File: src/rtl/mem_responder.sv
// Core-side RAM responder: arbitrates stores, loads and fetches onto one single-port SRAM
// with fixed read latency. Define MEM_RESPONDER_BYTE_STORE_EN for read-modify-write byte stores.
module mem_responder #(
    parameter int ADDR_W  = 32,
    parameter int SRAM_AW = 10,
    parameter int RD_LAT  = 2
) (
    input  logic               clk,
    input  logic               rst,
    input  logic               fetch_req,
    input  logic [ADDR_W-1:0]  instruction_address,
    input  logic               dm_read_en,
    input  logic               dm_write_en,
    input  logic               store_byte,
    input  logic [ADDR_W-1:0]  data_address,
    input  logic [31:0]        data_to_write,
    output logic [31:0]        instruction_read,
    output logic [31:0]        data_read,
    output logic               fetch_done,
    output logic               data_done,
    output logic               busy,
    output logic [SRAM_AW-1:0] sram_addr,
    output logic               sram_ren,
    output logic               sram_wen,
    output logic [31:0]        sram_wdata,
    input  logic [31:0]        sram_rdata
);

    localparam logic [2:0] RD_LAT_C = 3'(RD_LAT);

    typedef enum logic [2:0] {
        ST_IDLE    = 3'd0,
        ST_RD_WAIT = 3'd1,
        ST_WR      = 3'd2,
`ifdef MEM_RESPONDER_BYTE_STORE_EN
        ST_RMW_RD  = 3'd3,
        ST_RMW_WR  = 3'd4,
`endif
        ST_DONE    = 3'd5
    } state_t;

    state_t             state_r;
    state_t             state_s;
    logic [2:0]         cnt_r;
    logic [2:0]         cnt_s;
    logic               is_fetch_r;
    logic               is_fetch_s;
    logic [SRAM_AW-1:0] addr_s;
    logic [31:0]        wdata_s;
    logic [31:0]        iread_s;
    logic [31:0]        dread_s;
    logic               ren_s;
    logic               wen_s;
    logic               fdone_s;
    logic               ddone_s;
    logic               busy_s;
    logic               unused_s;

`ifdef MEM_RESPONDER_BYTE_STORE_EN
    logic [1:0]         lane_r;
    logic [1:0]         lane_s;
    logic [7:0]         byte_r;
    logic [7:0]         byte_s;

    function automatic logic [31:0] merge_byte(input logic [31:0] word,
                                               input logic [1:0]  lane,
                                               input logic [7:0]  data);
        logic [31:0] merged;
        merged = word;
        merged[{lane, 3'b000} +: 8] = data;
        return merged;
    endfunction

    assign unused_s = ^{instruction_address[1:0], instruction_address[ADDR_W-1:SRAM_AW+2],
                        data_address[ADDR_W-1:SRAM_AW+2]};
`else
    assign unused_s = ^{instruction_address[1:0], instruction_address[ADDR_W-1:SRAM_AW+2],
                        data_address[ADDR_W-1:SRAM_AW+2], data_address[1:0], store_byte};
`endif

    // Next-state and next-output logic; every output is the registered copy of these values.
    always_comb begin
        state_s    = state_r;
        cnt_s      = cnt_r;
        is_fetch_s = is_fetch_r;
        addr_s     = sram_addr;
        wdata_s    = sram_wdata;
        iread_s    = instruction_read;
        dread_s    = data_read;
        ren_s      = 1'b0;
        wen_s      = 1'b0;
        fdone_s    = 1'b0;
        ddone_s    = 1'b0;
`ifdef MEM_RESPONDER_BYTE_STORE_EN
        lane_s     = lane_r;
        byte_s     = byte_r;
`endif
        case (state_r)
            ST_IDLE: begin
                if (dm_write_en) begin
                    is_fetch_s = 1'b0;
                    addr_s     = data_address[SRAM_AW+1:2];
`ifdef MEM_RESPONDER_BYTE_STORE_EN
                    if (store_byte) begin
                        state_s = ST_RMW_RD;
                        ren_s   = 1'b1;
                        cnt_s   = 3'd0;
                        lane_s  = data_address[1:0];
                        byte_s  = data_to_write[7:0];
                    end else begin
                        state_s = ST_WR;
                        wen_s   = 1'b1;
                        wdata_s = data_to_write;
                    end
`else
                    state_s = ST_WR;
                    wen_s   = 1'b1;
                    wdata_s = data_to_write;
`endif
                end else if (dm_read_en) begin
                    state_s    = ST_RD_WAIT;
                    ren_s      = 1'b1;
                    cnt_s      = 3'd0;
                    is_fetch_s = 1'b0;
                    addr_s     = data_address[SRAM_AW+1:2];
                end else if (fetch_req) begin
                    state_s    = ST_RD_WAIT;
                    ren_s      = 1'b1;
                    cnt_s      = 3'd0;
                    is_fetch_s = 1'b1;
                    addr_s     = instruction_address[SRAM_AW+1:2];
                end else begin
                    state_s = ST_IDLE;
                end
            end
            ST_RD_WAIT: begin
                if (cnt_r == RD_LAT_C) begin
                    state_s = ST_DONE;
                    if (is_fetch_r) begin
                        iread_s = sram_rdata;
                        fdone_s = 1'b1;
                    end else begin
                        dread_s = sram_rdata;
                        ddone_s = 1'b1;
                    end
                end else begin
                    cnt_s = cnt_r + 3'd1;
                end
            end
            ST_WR: begin
                state_s = ST_DONE;
                ddone_s = 1'b1;
            end
`ifdef MEM_RESPONDER_BYTE_STORE_EN
            ST_RMW_RD: begin
                if (cnt_r == RD_LAT_C) begin
                    state_s = ST_RMW_WR;
                    wen_s   = 1'b1;
                    wdata_s = merge_byte(sram_rdata, lane_r, byte_r);
                end else begin
                    cnt_s = cnt_r + 3'd1;
                end
            end
            ST_RMW_WR: begin
                state_s = ST_DONE;
                ddone_s = 1'b1;
            end
`endif
            ST_DONE: begin
                state_s = ST_IDLE;
            end
            default: begin
                state_s = ST_IDLE;
            end
        endcase
        busy_s = (state_s != ST_IDLE);
    end

    // State and output registers; reset clears strobes immediately to abort any access.
    always_ff @(posedge clk or negedge rst) begin
        if (!rst) begin
            state_r          <= ST_IDLE;
            cnt_r            <= 3'd0;
            is_fetch_r       <= 1'b0;
            sram_addr        <= '0;
            sram_wdata       <= 32'd0;
            instruction_read <= 32'd0;
            data_read        <= 32'd0;
            sram_ren         <= 1'b0;
            sram_wen         <= 1'b0;
            fetch_done       <= 1'b0;
            data_done        <= 1'b0;
            busy             <= 1'b0;
        end else begin
            state_r          <= state_s;
            cnt_r            <= cnt_s;
            is_fetch_r       <= is_fetch_s;
            sram_addr        <= addr_s;
            sram_wdata       <= wdata_s;
            instruction_read <= iread_s;
            data_read        <= dread_s;
            sram_ren         <= ren_s;
            sram_wen         <= wen_s;
            fetch_done       <= fdone_s;
            data_done        <= ddone_s;
            busy             <= busy_s;
        end
    end

`ifdef MEM_RESPONDER_BYTE_STORE_EN
    // Byte-store lane and data held for the write-back half of the read-modify-write.
    always_ff @(posedge clk or negedge rst) begin
        if (!rst) begin
            lane_r <= 2'd0;
            byte_r <= 8'd0;
        end else begin
            lane_r <= lane_s;
            byte_r <= byte_s;
        end
    end
`endif

endmodule

File: config.mk
export PLATFORM = ihp-sg13g2
export DESIGN_NAME = mem_responder
export DESIGN_NICKNAME = d
export VERILOG_FILES = /design/src/rtl/mem_responder.sv
export SDC_FILE = /design/constraint.sdc
export NUM_CORES = 1
export LEC_CHECK = 0
export ABC_AREA = 1
export BUFFER_PORTS_ARGS = -buffer_cell sg13g2_buf_2
export CORE_ASPECT_RATIO = 2
export CORE_MARGIN = 18
export CORE_UTILIZATION = 30
export CTS_BUF_LIST = sg13g2_buf_4
export DETAILED_ROUTE_END_ITERATION = 8
export GPL_TIMING_DRIVEN = 0
export SLEW_MARGIN = 40
export SYNTH_ARGS = -nofsm -noshare
export SYNTH_HDL_FRONTEND = slang
export SYNTH_SLANG_ARGS = --single-unit
File: constraint.sdc
create_clock -name clk -period 2.7 [get_ports clk]
set_input_delay 0.135 -clock clk [delete_from_list [all_inputs] [get_ports clk]]
set_output_delay 0.135 -clock clk [all_outputs]
set_load 0.05 [all_outputs]
==> flow_summary_export.csv, run 1 <==
group,metric,value,unit
die,initial_core_util,30.39,%
status,violations,"fanout limit",
yosys,synthTopCellsByCount,"144 x nand2_1, 117 x dfrbpq_1, 58 x nand2_2, 32 x mux2_1, 21 x a21oi_1",
critical_path,cpPeakStageDelay,0.27,ns
clocking,clock_latency,0.38,ns
timing,clock.fmax,652.2,MHz
timing,skew,0.01030,ns
timing,finalMaxSlewViolations,0,
yosys,synthMostInstantiatedCell,"nand2_1",
timing,finalSetupViolCount,0,
global_routing,first_global_vias,4713,
clocking,cts.htree.levels,5,
yosys,synthCells,450,
pwr,leakage,1120,nW
min_path,min_path_cells,4,
yosys,synth_area,0.008927,sq mm
routing,metal4_length,162,um
yosys,avgSynthCellArea,19.84,sq um
timing,period_share,56.79,%
finish,multi_input_area,0.002852,sq mm
timing,hold_viol_final,0,
die,io_pins,245,
clocking,post-cts-setup-buffers,0,
critical_path,arrival,1.80,ns
clocking,cts_buffers,49,
pwr,vdd_ir_drop_max,0.01541,V
timing,setup_ws,1.167,ns
pwr,cellPowerDensity,601.9,mW/mm^2
yosys,synth_area_leader_cell,"dfrbpq_1",
status,run_status,"finished with violations",
routing,vias,4301,
critical_path,crit_type,"reg -> reg",
die,die_height,280.0,um
finish,area_growth,47.22,%
pwr,power,7.910,mW
global_routing,grt_util_all_layers,7.317,%
timing,drv_fanout,1,
global_routing,overflow,0,
critical_path,critPathMaxFanout,8,
die,core,0.02938,sq mm
global_routing,grt_pass1_wl,35.24,mm
run,cap_violations,0,
routing,wl_metal3,10.61,mm
critical_path,end_kind,"flop",
finish,fin_nets,956,
routing,via_per_inst,5.176,
clocking,clockRootBuffer,"buf_4",
finish,drive_above_1_share,39.47,%
timing,fin_crit,1.533,ns
critical_path,slowest_stage,"nor2_2",
global_routing,antenna_found_initial,0,
critical_path,startpoint_type,"flop",
timing,finalSetupTns,0,ns
die,tapCellCount,0,
critical_path,crit_chain,"inv_4, nor2_2, nand3_1, nor2_2, buf_8, buf_1, nand2_2, nand2_2",
timing,tightest_slew,0.2902,ns
global_routing,grt_max_degree,17,
yosys,seq_area_frac_synth,64.21,%
timing,hold_ws,0.03768,ns
die,die_area,0.04423,sq mm
die,num_rows,64,
place,dp_slack,1.108,ns
critical_path,worstRegToRegCells,8,
yosys,ys_seq_elements,117,
finish,fillCellCount,1735,
timing,max_slew_margin,88.43,%
routing,drc,0,
critical_path,worstPathRequired,2.96,ns
routing,firstDrtPassIters,4,
clocking,cts_tree,"built",
yosys,synth.area.top_cells,"dfrbpq_1 64%, nand2_1 12%, nand2_2 7.1%",
clocking,clk_pin_slew,0.04,ns
yosys,yosys_warnings,1,
min_path,hold_class,"in -> reg",
place,io_buffers,199,
clocking,cts_sinks,117,
place,gp_congestion,0.5764,
finish,diodes,0,
yosys,synthesis.nets,584,
yosys,ys.flop_type,"dfrbpq_1",
timing,rsz0062_at_grt,"false",
yosys,synth_cell_type_count,21,
routing,metal2_length,12.92,mm
place,dpl.hpwl,17.55,mm
routing,totalWireLength,23.68,mm
clocking,cts_max_path_buffers,3,
yosys,synth_top_area_share,64.21,%
finish,final-seq-area,0.005732,sq mm
routing,drt-wirelength-per-cell,28.50,um
die,die_w,158.0,um
routing,drtIter0Drc,181,
routing,detail-route-antenna-nets,0,
-- metrics by stage --
| stage | cells | instance area (sq um) | utilization (%) |
|---|---|---|---|
| after floorplan | 450 | 8927 | - |
| after global placement | 649 | 10730 | 36.53 |
| after detailed placement | 688 | 11020 | 37.49 |
| after CTS | 831 | 13140 | 44.73 |
| after global routing | 831 | 13140 | 44.73 |
| final | 831 | 13140 | 44.73 |
-- report_power, final --
part           switching, mW  internal [mW]
clock                  0.497          0.672
combinational           2.03          0.953
sequential             0.276           3.48
total                   2.80           5.11
-- flip-flops by register name, indices dropped and copies added (netlist names) --
name,flops
sram_wen,1
cnt_r,3
data_done,1
busy,1
fetch_done,1
data_read,32
sram_addr,10
is_fetch_r,1
sram_ren,1
state_r,2
instruction_read,32
sram_wdata,32
-- worst paths after layout --
path,end,slack (ns),from
max in group asynchronous,instruction_read[11],1.78,rst
min in group asynchronous,instruction_read[21],0.12,rst
max reg2reg,instruction_read[10],1.17,cnt_r[1]
min reg2reg,data_read[26],0.28,data_read[26]
max,instruction_read[10],1.17,cnt_r[1]
min,sram_addr[8],0.04,data_address[10]
-- cells by family after synthesis --
logic type                count (synthesis)  synth area share, %
and+or+nand+nor                         242                22.74
DFF                                     117                64.21
buffers and inverters                    33                3.841
muxes                                    32                6.504
AOI/OAI and AO/OA                        25                2.541
xor gates and xnor gates                  1               0.1626
-- layout make-up --
cell class | instances | share of cell area (%)
clock inverter | 11 | 0.4556
multi-input combinational | 300 | 21.70
clock buffer | 49 | 5.412
timing repair buffer | 321 | 26.20
inverter | 11 | 0.5108
buffer | 22 | 2.099
sequential | 117 | 43.61
-- critical path: cells and delay by family (launching register included) --
| family | cells | cell delay (ns) |
|---|---|---|
| buf+inv | 3 | 0.44 |
| flops | 1 | 0.25 |
| simple gates | 5 | 0.72 |
-- repair_timing --
item	4_1_cts	5_1_grt
hold endpoints to repair	106	0
hold buffers	83	0
setup endpoints to repair	0	0
gates resized for setup	0	0
-- metal layers --
metal	part of all wire, %	global-route usage [%]
Metal5	0	0
Metal4	0.68	0.04020
Metal2	55	18.24
Metal3	45	11.60
-- layout by cell type (no fill, tap or decap) --
master / n
nand3_1: 8
a21oi_1: 21
inv_2: 1
dfrbpq_1: 117
inv_4: 1
buf_1: 45
nor2_2: 3
nand2b_1: 1
nor2b_1: 11
buf_8: 6
buf_2: 209
dlygate4sd3_1: 83
buf_4: 49
mux2_1: 32
nand2_2: 58
nand3b_1: 1
nor3_2: 1
nor2_1: 14
nand2_1: 144
nor3_1: 1
xnor2_1: 1
inv_1: 20
o21ai_1: 4
Power figures use the tool's default switching activity.
==> inputs of run 2 (changes only) <==
- ABC_AREA: 1 -> 0
- clock period: 2.7 -> 1.38 ns (I/O delays scaled with it)
==> flow_summary_export.csv, run 2 <==
group,metric,value,unit
die,io_pins,245,
critical_path,rrSetupSlack,0.08,ns
place,dp_slack,-0.04568,ns
min_path,whs_endpoint,"sram_ren",
routing,wl_metal3,12.66,mm
clocking,clk_pin_slew,0.04,ns
critical_path,slowest_stage,"dfrbpq_1",
die,core,0.02835,sq mm
yosys,seq_area_frac_synth,66.86,%
clocking,cts_buffers,49,
critical_path,startpoint_type,"flop",
yosys,avgSynthCellArea,28.11,sq um
yosys,synthCells,305,
timing,drv_fanout,1,
routing,drt-wirelength-per-cell,32.41,um
routing,via_per_inst,5.504,
timing,rsz0062_at_grt,"false",
yosys,synth.area.top_cells,"dfrbpq_1 67%, mux2_1 20%, buf_16 3.2%",
clocking,clockRootBuffer,"buf_4",
place,gp_congestion,0.5848,
min_path,hold_class,"in -> reg",
pwr,leakage,1099,nW
clocking,cts_tree,"built",
yosys,synth_area_leader_cell,"dfrbpq_1",
die,initial_core_util,30.24,%
routing,totalWireLength,22.17,mm
routing,firstDrtPassIters,4,
die,die_height,275.1,um
finish,final_common_cell,"buf_2",
timing,clock.fmax,767.0,MHz
finish,fin_nets,809,
critical_path,arrival,1.56,ns
place,io_buffers,199,
timing,finalSetupViolCount,0,
min_path,min_path_cells,4,
timing,max_slew_margin,89.62,%
yosys,yosys_warnings,1,
critical_path,crit_chain,"nand2b_1, nor4_2, nor2b_2, buf_8, buf_16, buf_2, mux2_1",
place,place_area,0.01062,sq mm
critical_path,crit_type,"reg -> reg",
yosys,synth_top_area_share,66.86,%
routing,vias,3765,
critical_path,cpPeakStageDelay,0.21,ns
critical_path,critical_path_depth,7,
die,tapCellCount,0,
place,dpl.hpwl,15.22,mm
yosys,ys.flop_type,"dfrbpq_1",
timing,period_share,94.47,%
critical_path,end_kind,"flop",
critical_path,worstRegToRegCells,7,
yosys,synth_cell_type_count,25,
critical_path,critPathLaunch,"state_r[2]",
routing,drtIter0Drc,117,
timing,setup_ws,0.07629,ns
yosys,synthesis.nets,439,
global_routing,first_global_vias,4305,
yosys,synthTopCellsByCount,"117 x dfrbpq_1, 94 x mux2_1, 15 x o21ai_1, 14 x nand2_1, 11 x and2_1",
die,num_rows,63,
routing,detail-route-antenna-nets,0,
timing,finalMaxSlewViolations,0,
global_routing,grt_max_degree,17,
global_routing,overflow,0,
die,die_area,0.04278,sq mm
critical_path,worstPathRequired,1.64,ns
timing,tightest_slew,0.2603,ns
critical_path,r2r-end,"data_read[9]",
critical_path,reg2reg_from,"state_r[2]",
finish,final-seq-area,0.005734,sq mm
timing,hold_viol_final,0,
min_path,worstHoldStart,"fetch_req",
pwr,cellPowerDensity,1233,mW/mm^2
global_routing,grt_util_all_layers,6.972,%
critical_path,critPathMaxFanout,8,
clocking,post-cts-setup-buffers,0,
timing,fin_crit,1.304,ns
critical_path,cp_num_buf_inv,3,
yosys,ys_seq_elements,117,
timing,skew,0.01086,ns
finish,reg_top3,"data_read: 32 flops, instruction_read: 32 flops, sram_wdata: 32 flops",
finish,multi_input_area,0.002448,sq mm
finish,fillCellCount,1547,
finish,drive_above_1_share,40.06,%
yosys,synth_area,0.008573,sq mm
routing,metal2_length,9.304,mm
finish,final_area,0.01282,sq mm
global_routing,grt_pass1_wl,32.60,mm
finish,area_growth,49.57,%
clocking,clock_latency,0.38,ns
global_routing,antenna_found_initial,0,
status,run_status,"finished with violations",
clocking,cts.htree.levels,5,
routing,metal4_length,202,um
clocking,cts_max_path_buffers,3,
pwr,vdd_ir_drop_max,0.02305,V
yosys,synthMostInstantiatedCell,"dfrbpq_1",
finish,diodes,0,
finish,layout_common_cells,"209 x buf_2, 116 x dfrbpq_1, 94 x mux2_1",
clocking,cts_sinks,117,
critical_path,critPathTopFamily,"simple AND/OR/NAND/NOR gates",
run,cap_violations,0,
die,die_w,155.5,um
status,violations,"fanout limit",
routing,drc,0,
## run 2: final cells by class
class	count	share of cell area, %
buffer	15	2.943
clock buffer	49	5.547
clock inverter	11	0.4670
inverter	3	0.1274
multi-input combinational	170	19.09
sequential	117	44.71
timing repair buffer	319	27.11
## run 2: worst max-delay path by stage
stage | endpoint | slack [ns]
2_1_floorplan | data_read[0] | 0.26
3_3_place_gp | sram_wdata[9] | -0.36
3_5_place_dp | data_read[27] | -0.05
4_1_cts | data_read[27] | 0.06
5_1_grt | data_read[27] | 0.002
6_report | data_read[9] | 0.08
## run 2: report_power, final
group / internal [mW] / total, mW / switching [mW]
Clock: 1.31 / 2.27 / 0.953
Combinational: 2.28 / 6.10 / 3.82
Sequential: 6.84 / 7.44 / 0.599
## run 2: cell families (layout without fill, tap and decap cells)
family / count (synthesis) / in the layout / share of synthesized area (%)
DFF: 117 / 117 / 66.86
muxes: 97 / 97 / 20.59
and+or+nand+nor: 43 / 43 / 4.550
AOI/OAI and AO/OA: 29 / 29 / 3.238
buffers and inverters: 18 / 397 / 4.593
xor gates and xnor gates: 1 / 1 / 0.1693
## run 2: layer usage
layer   global-route usage [%]  part of all wire [%]  vias to the layer above
Metal1                       -                     -                     1914
Metal5                       0                     0                        -
Metal3                   13.77                    57                       35
Metal2                   14.02                    42                     1816
Metal4                       0                  0.91                        0
## run 2: per-stage QoR
stage               hold slack (ns)  TNS, ns  power (mW)  utilization (%)  std cells
floorplan                    0.1505        0       11.43                -        305
global placement             0.2394   -37.77       13.19            36.61        504
detailed placement           0.2498  -0.7033       13.31            37.46        537
CTS                         0.04551        0       15.73            45.23        684
global route                0.04455        0       16.38            45.23        684
finish                      0.06002        0       15.81            45.23        684
## run 2: worst reg2reg max path, stage delays in order, from the launching register on
cell,delay [ns]
dfrbpq_1,0.21
nand2b_1,0.11
nor4_2,0.16
nor2b_2,0.16
buf_8,0.11
buf_16,0.08
buf_2,0.15
mux2_1,0.20
## run 2: repair_timing
item,CTS,global route
hold endpoints to repair,108,0
resized for setup,6,1
hold buffers,87,0
endpoints found under the setup margin,42,28
==> inputs of run 3 (changes only) <==
- ABC_AREA: 0 -> 1
- CTS_BUF_LIST: sg13g2_buf_4 -> default
==> flow_summary_export.csv, run 3 (same netlist as run 1, synthesis figures left out) <==
group,metric,value,unit
finish,reg_top3,"data_read: 32 flops, instruction_read: 32 flops, sram_wdata: 32 flops",
finish,drive_above_1_share,40.74,%
clocking,clock_latency,0.37,ns
timing,finalMaxSlewViolations,0,
critical_path,slowest_stage,"dfrbpq_1",
critical_path,critPathTopFamily,"simple AND/OR/NAND/NOR gates",
clocking,cts_max_path_buffers,3,
routing,drt-wirelength-per-cell,28.81,um
routing,drtIter0Drc,141,
timing,finalSetupViolCount,0,
critical_path,worstPathRequired,1.63,ns
place,place_area,0.01102,sq mm
finish,final_area,0.01406,sq mm
die,tapCellCount,0,
clocking,cts.htree.levels,5,
critical_path,crit_type,"reg -> reg",
routing,vias,4395,
die,num_rows,64,
timing,fin_crit,1.282,ns
place,dp_slack,-0.2122,ns
global_routing,first_global_vias,4756,
routing,firstDrtPassIters,4,
timing,tightest_slew,0.2665,ns
critical_path,rrSetupSlack,0.1,ns
finish,diodes,0,
clocking,cts_tree,"built",
critical_path,arrival,1.53,ns
timing,setup_ws,0.09833,ns
timing,skew,0.01480,ns
clocking,cts_sinks,117,
die,core,0.02938,sq mm
critical_path,cpPeakStageDelay,0.24,ns
critical_path,startpoint_type,"flop",
critical_path,reg2reg_from,"cnt_r[1]",
min_path,worstHoldStart,"fetch_req",
pwr,cellPowerDensity,1286,mW/mm^2
finish,area_growth,57.52,%
die,die_w,158.0,um
place,dpl.hpwl,17.55,mm
critical_path,crit_chain,"inv_4, nor2_2, nand3_1, nor2_2, buf_8, buf_1, nand2_1, nand2_1",
die,initial_core_util,30.39,%
routing,totalWireLength,24.26,mm
status,violations,"fanout limit",
routing,drc,0,
min_path,hold_class,"in -> reg",
place,gp_congestion,0.5764,
status,run_status,"finished with violations",
place,io_buffers,199,
finish,layout_common_cells,"223 x buf_2, 144 x nand2_1, 117 x dfrbpq_1",
global_routing,overflow,0,
critical_path,critPathLaunch,"cnt_r[1]",
critical_path,end_kind,"flop",
global_routing,grt_max_degree,17,
critical_path,cp_num_buf_inv,3,
finish,fin_nets,967,
timing,clock.fmax,780.2,MHz
run,cap_violations,0,
pwr,vdd_ir_drop_max,0.01583,V
routing,detail-route-antenna-nets,0,
global_routing,grt_pass1_wl,36.06,mm
timing,max_slew_margin,89.37,%
die,die_area,0.04423,sq mm
die,die_height,280.0,um
pwr,leakage,1095,nW
clocking,clk_pin_slew,0.02,ns
die,io_pins,245,
timing,drv_fanout,1,
timing,hold_viol_final,0,
global_routing,antenna_found_initial,0,
routing,via_per_inst,5.220,
finish,final_common_cell,"buf_2",
clocking,clockRootBuffer,"buf_8",
critical_path,critPathMaxFanout,8,
global_routing,grt_util_all_layers,7.495,%
clocking,cts_buffers,49,
timing,period_share,92.87,%
## run 3: worst paths after layout
kind	end	cells after the start
max	data_read[7]	8
min	sram_ren	5
max reg2reg	data_read[7]	8
min reg2reg	data_read[26]	2
max in group asynchronous	sram_wdata[5]	5
min in group asynchronous	instruction_read[21]	2
## run 3: area by class of cell
cell class / count / area [sq um]
multi-input combinational: 300 / 2856
clock buffer: 49 / 1504
inverter: 11 / 67.13
buffer: 22 / 277.6
timing repair buffer: 332 / 3565
fill: 1653 / 15320
clock inverter: 11 / 59.88
sequential: 117 / 5732
## run 3: worst register-to-register path, stage by stage (launching register included)
cell and delay (ns):
dfrbpq_1 0.24, inv_4 0.04, nor2_2 0.08, nand3_1 0.17, nor2_2 0.14, buf_8 0.11, buf_1 0.21, nand2_1 0.11
nand2_1 0.07
## run 3: through the flow
step / hold slack (ns) / cells / util, % / TNS [ns] / power (mW)
2_1_floorplan: 0.1660 / 450 / - / 0 / 11.18
3_5_place_dp: 0.2487 / 688 / 37.49 / -5.199 / 13.11
5_1_grt: 0.02492 / 842 / 47.86 / -0.01490 / 18.81
4_1_cts: 0.009924 / 839 / 47.73 / 0 / 18.13
3_3_place_gp: 0.2438 / 649 / 36.53 / -46.27 / 12.97
6_report: 0.02222 / 842 / 47.86 / 0 / 18.08
## run 3: power by group
part,switching [mW],internal [mW]
clock network,1.37,3.45
registers,0.542,6.82
logic,3.99,1.89
## run 3: metal layers
layer / GRT usage [%] / wire (um)
Metal5: 0 / 7
Metal4: 0.04020 / 303
Metal2: 19.10 / 13330
Metal3: 11.56 / 10620
## run 3: repair_timing
action / CTS / global route
hold buffers: 85 / 0
pin swaps: 3 / 1
setup buffers: 6 / 3
hold endpoints to repair: 107 / 0
endpoints found under the setup margin: 48 / 45
resized for setup: 3 / 9
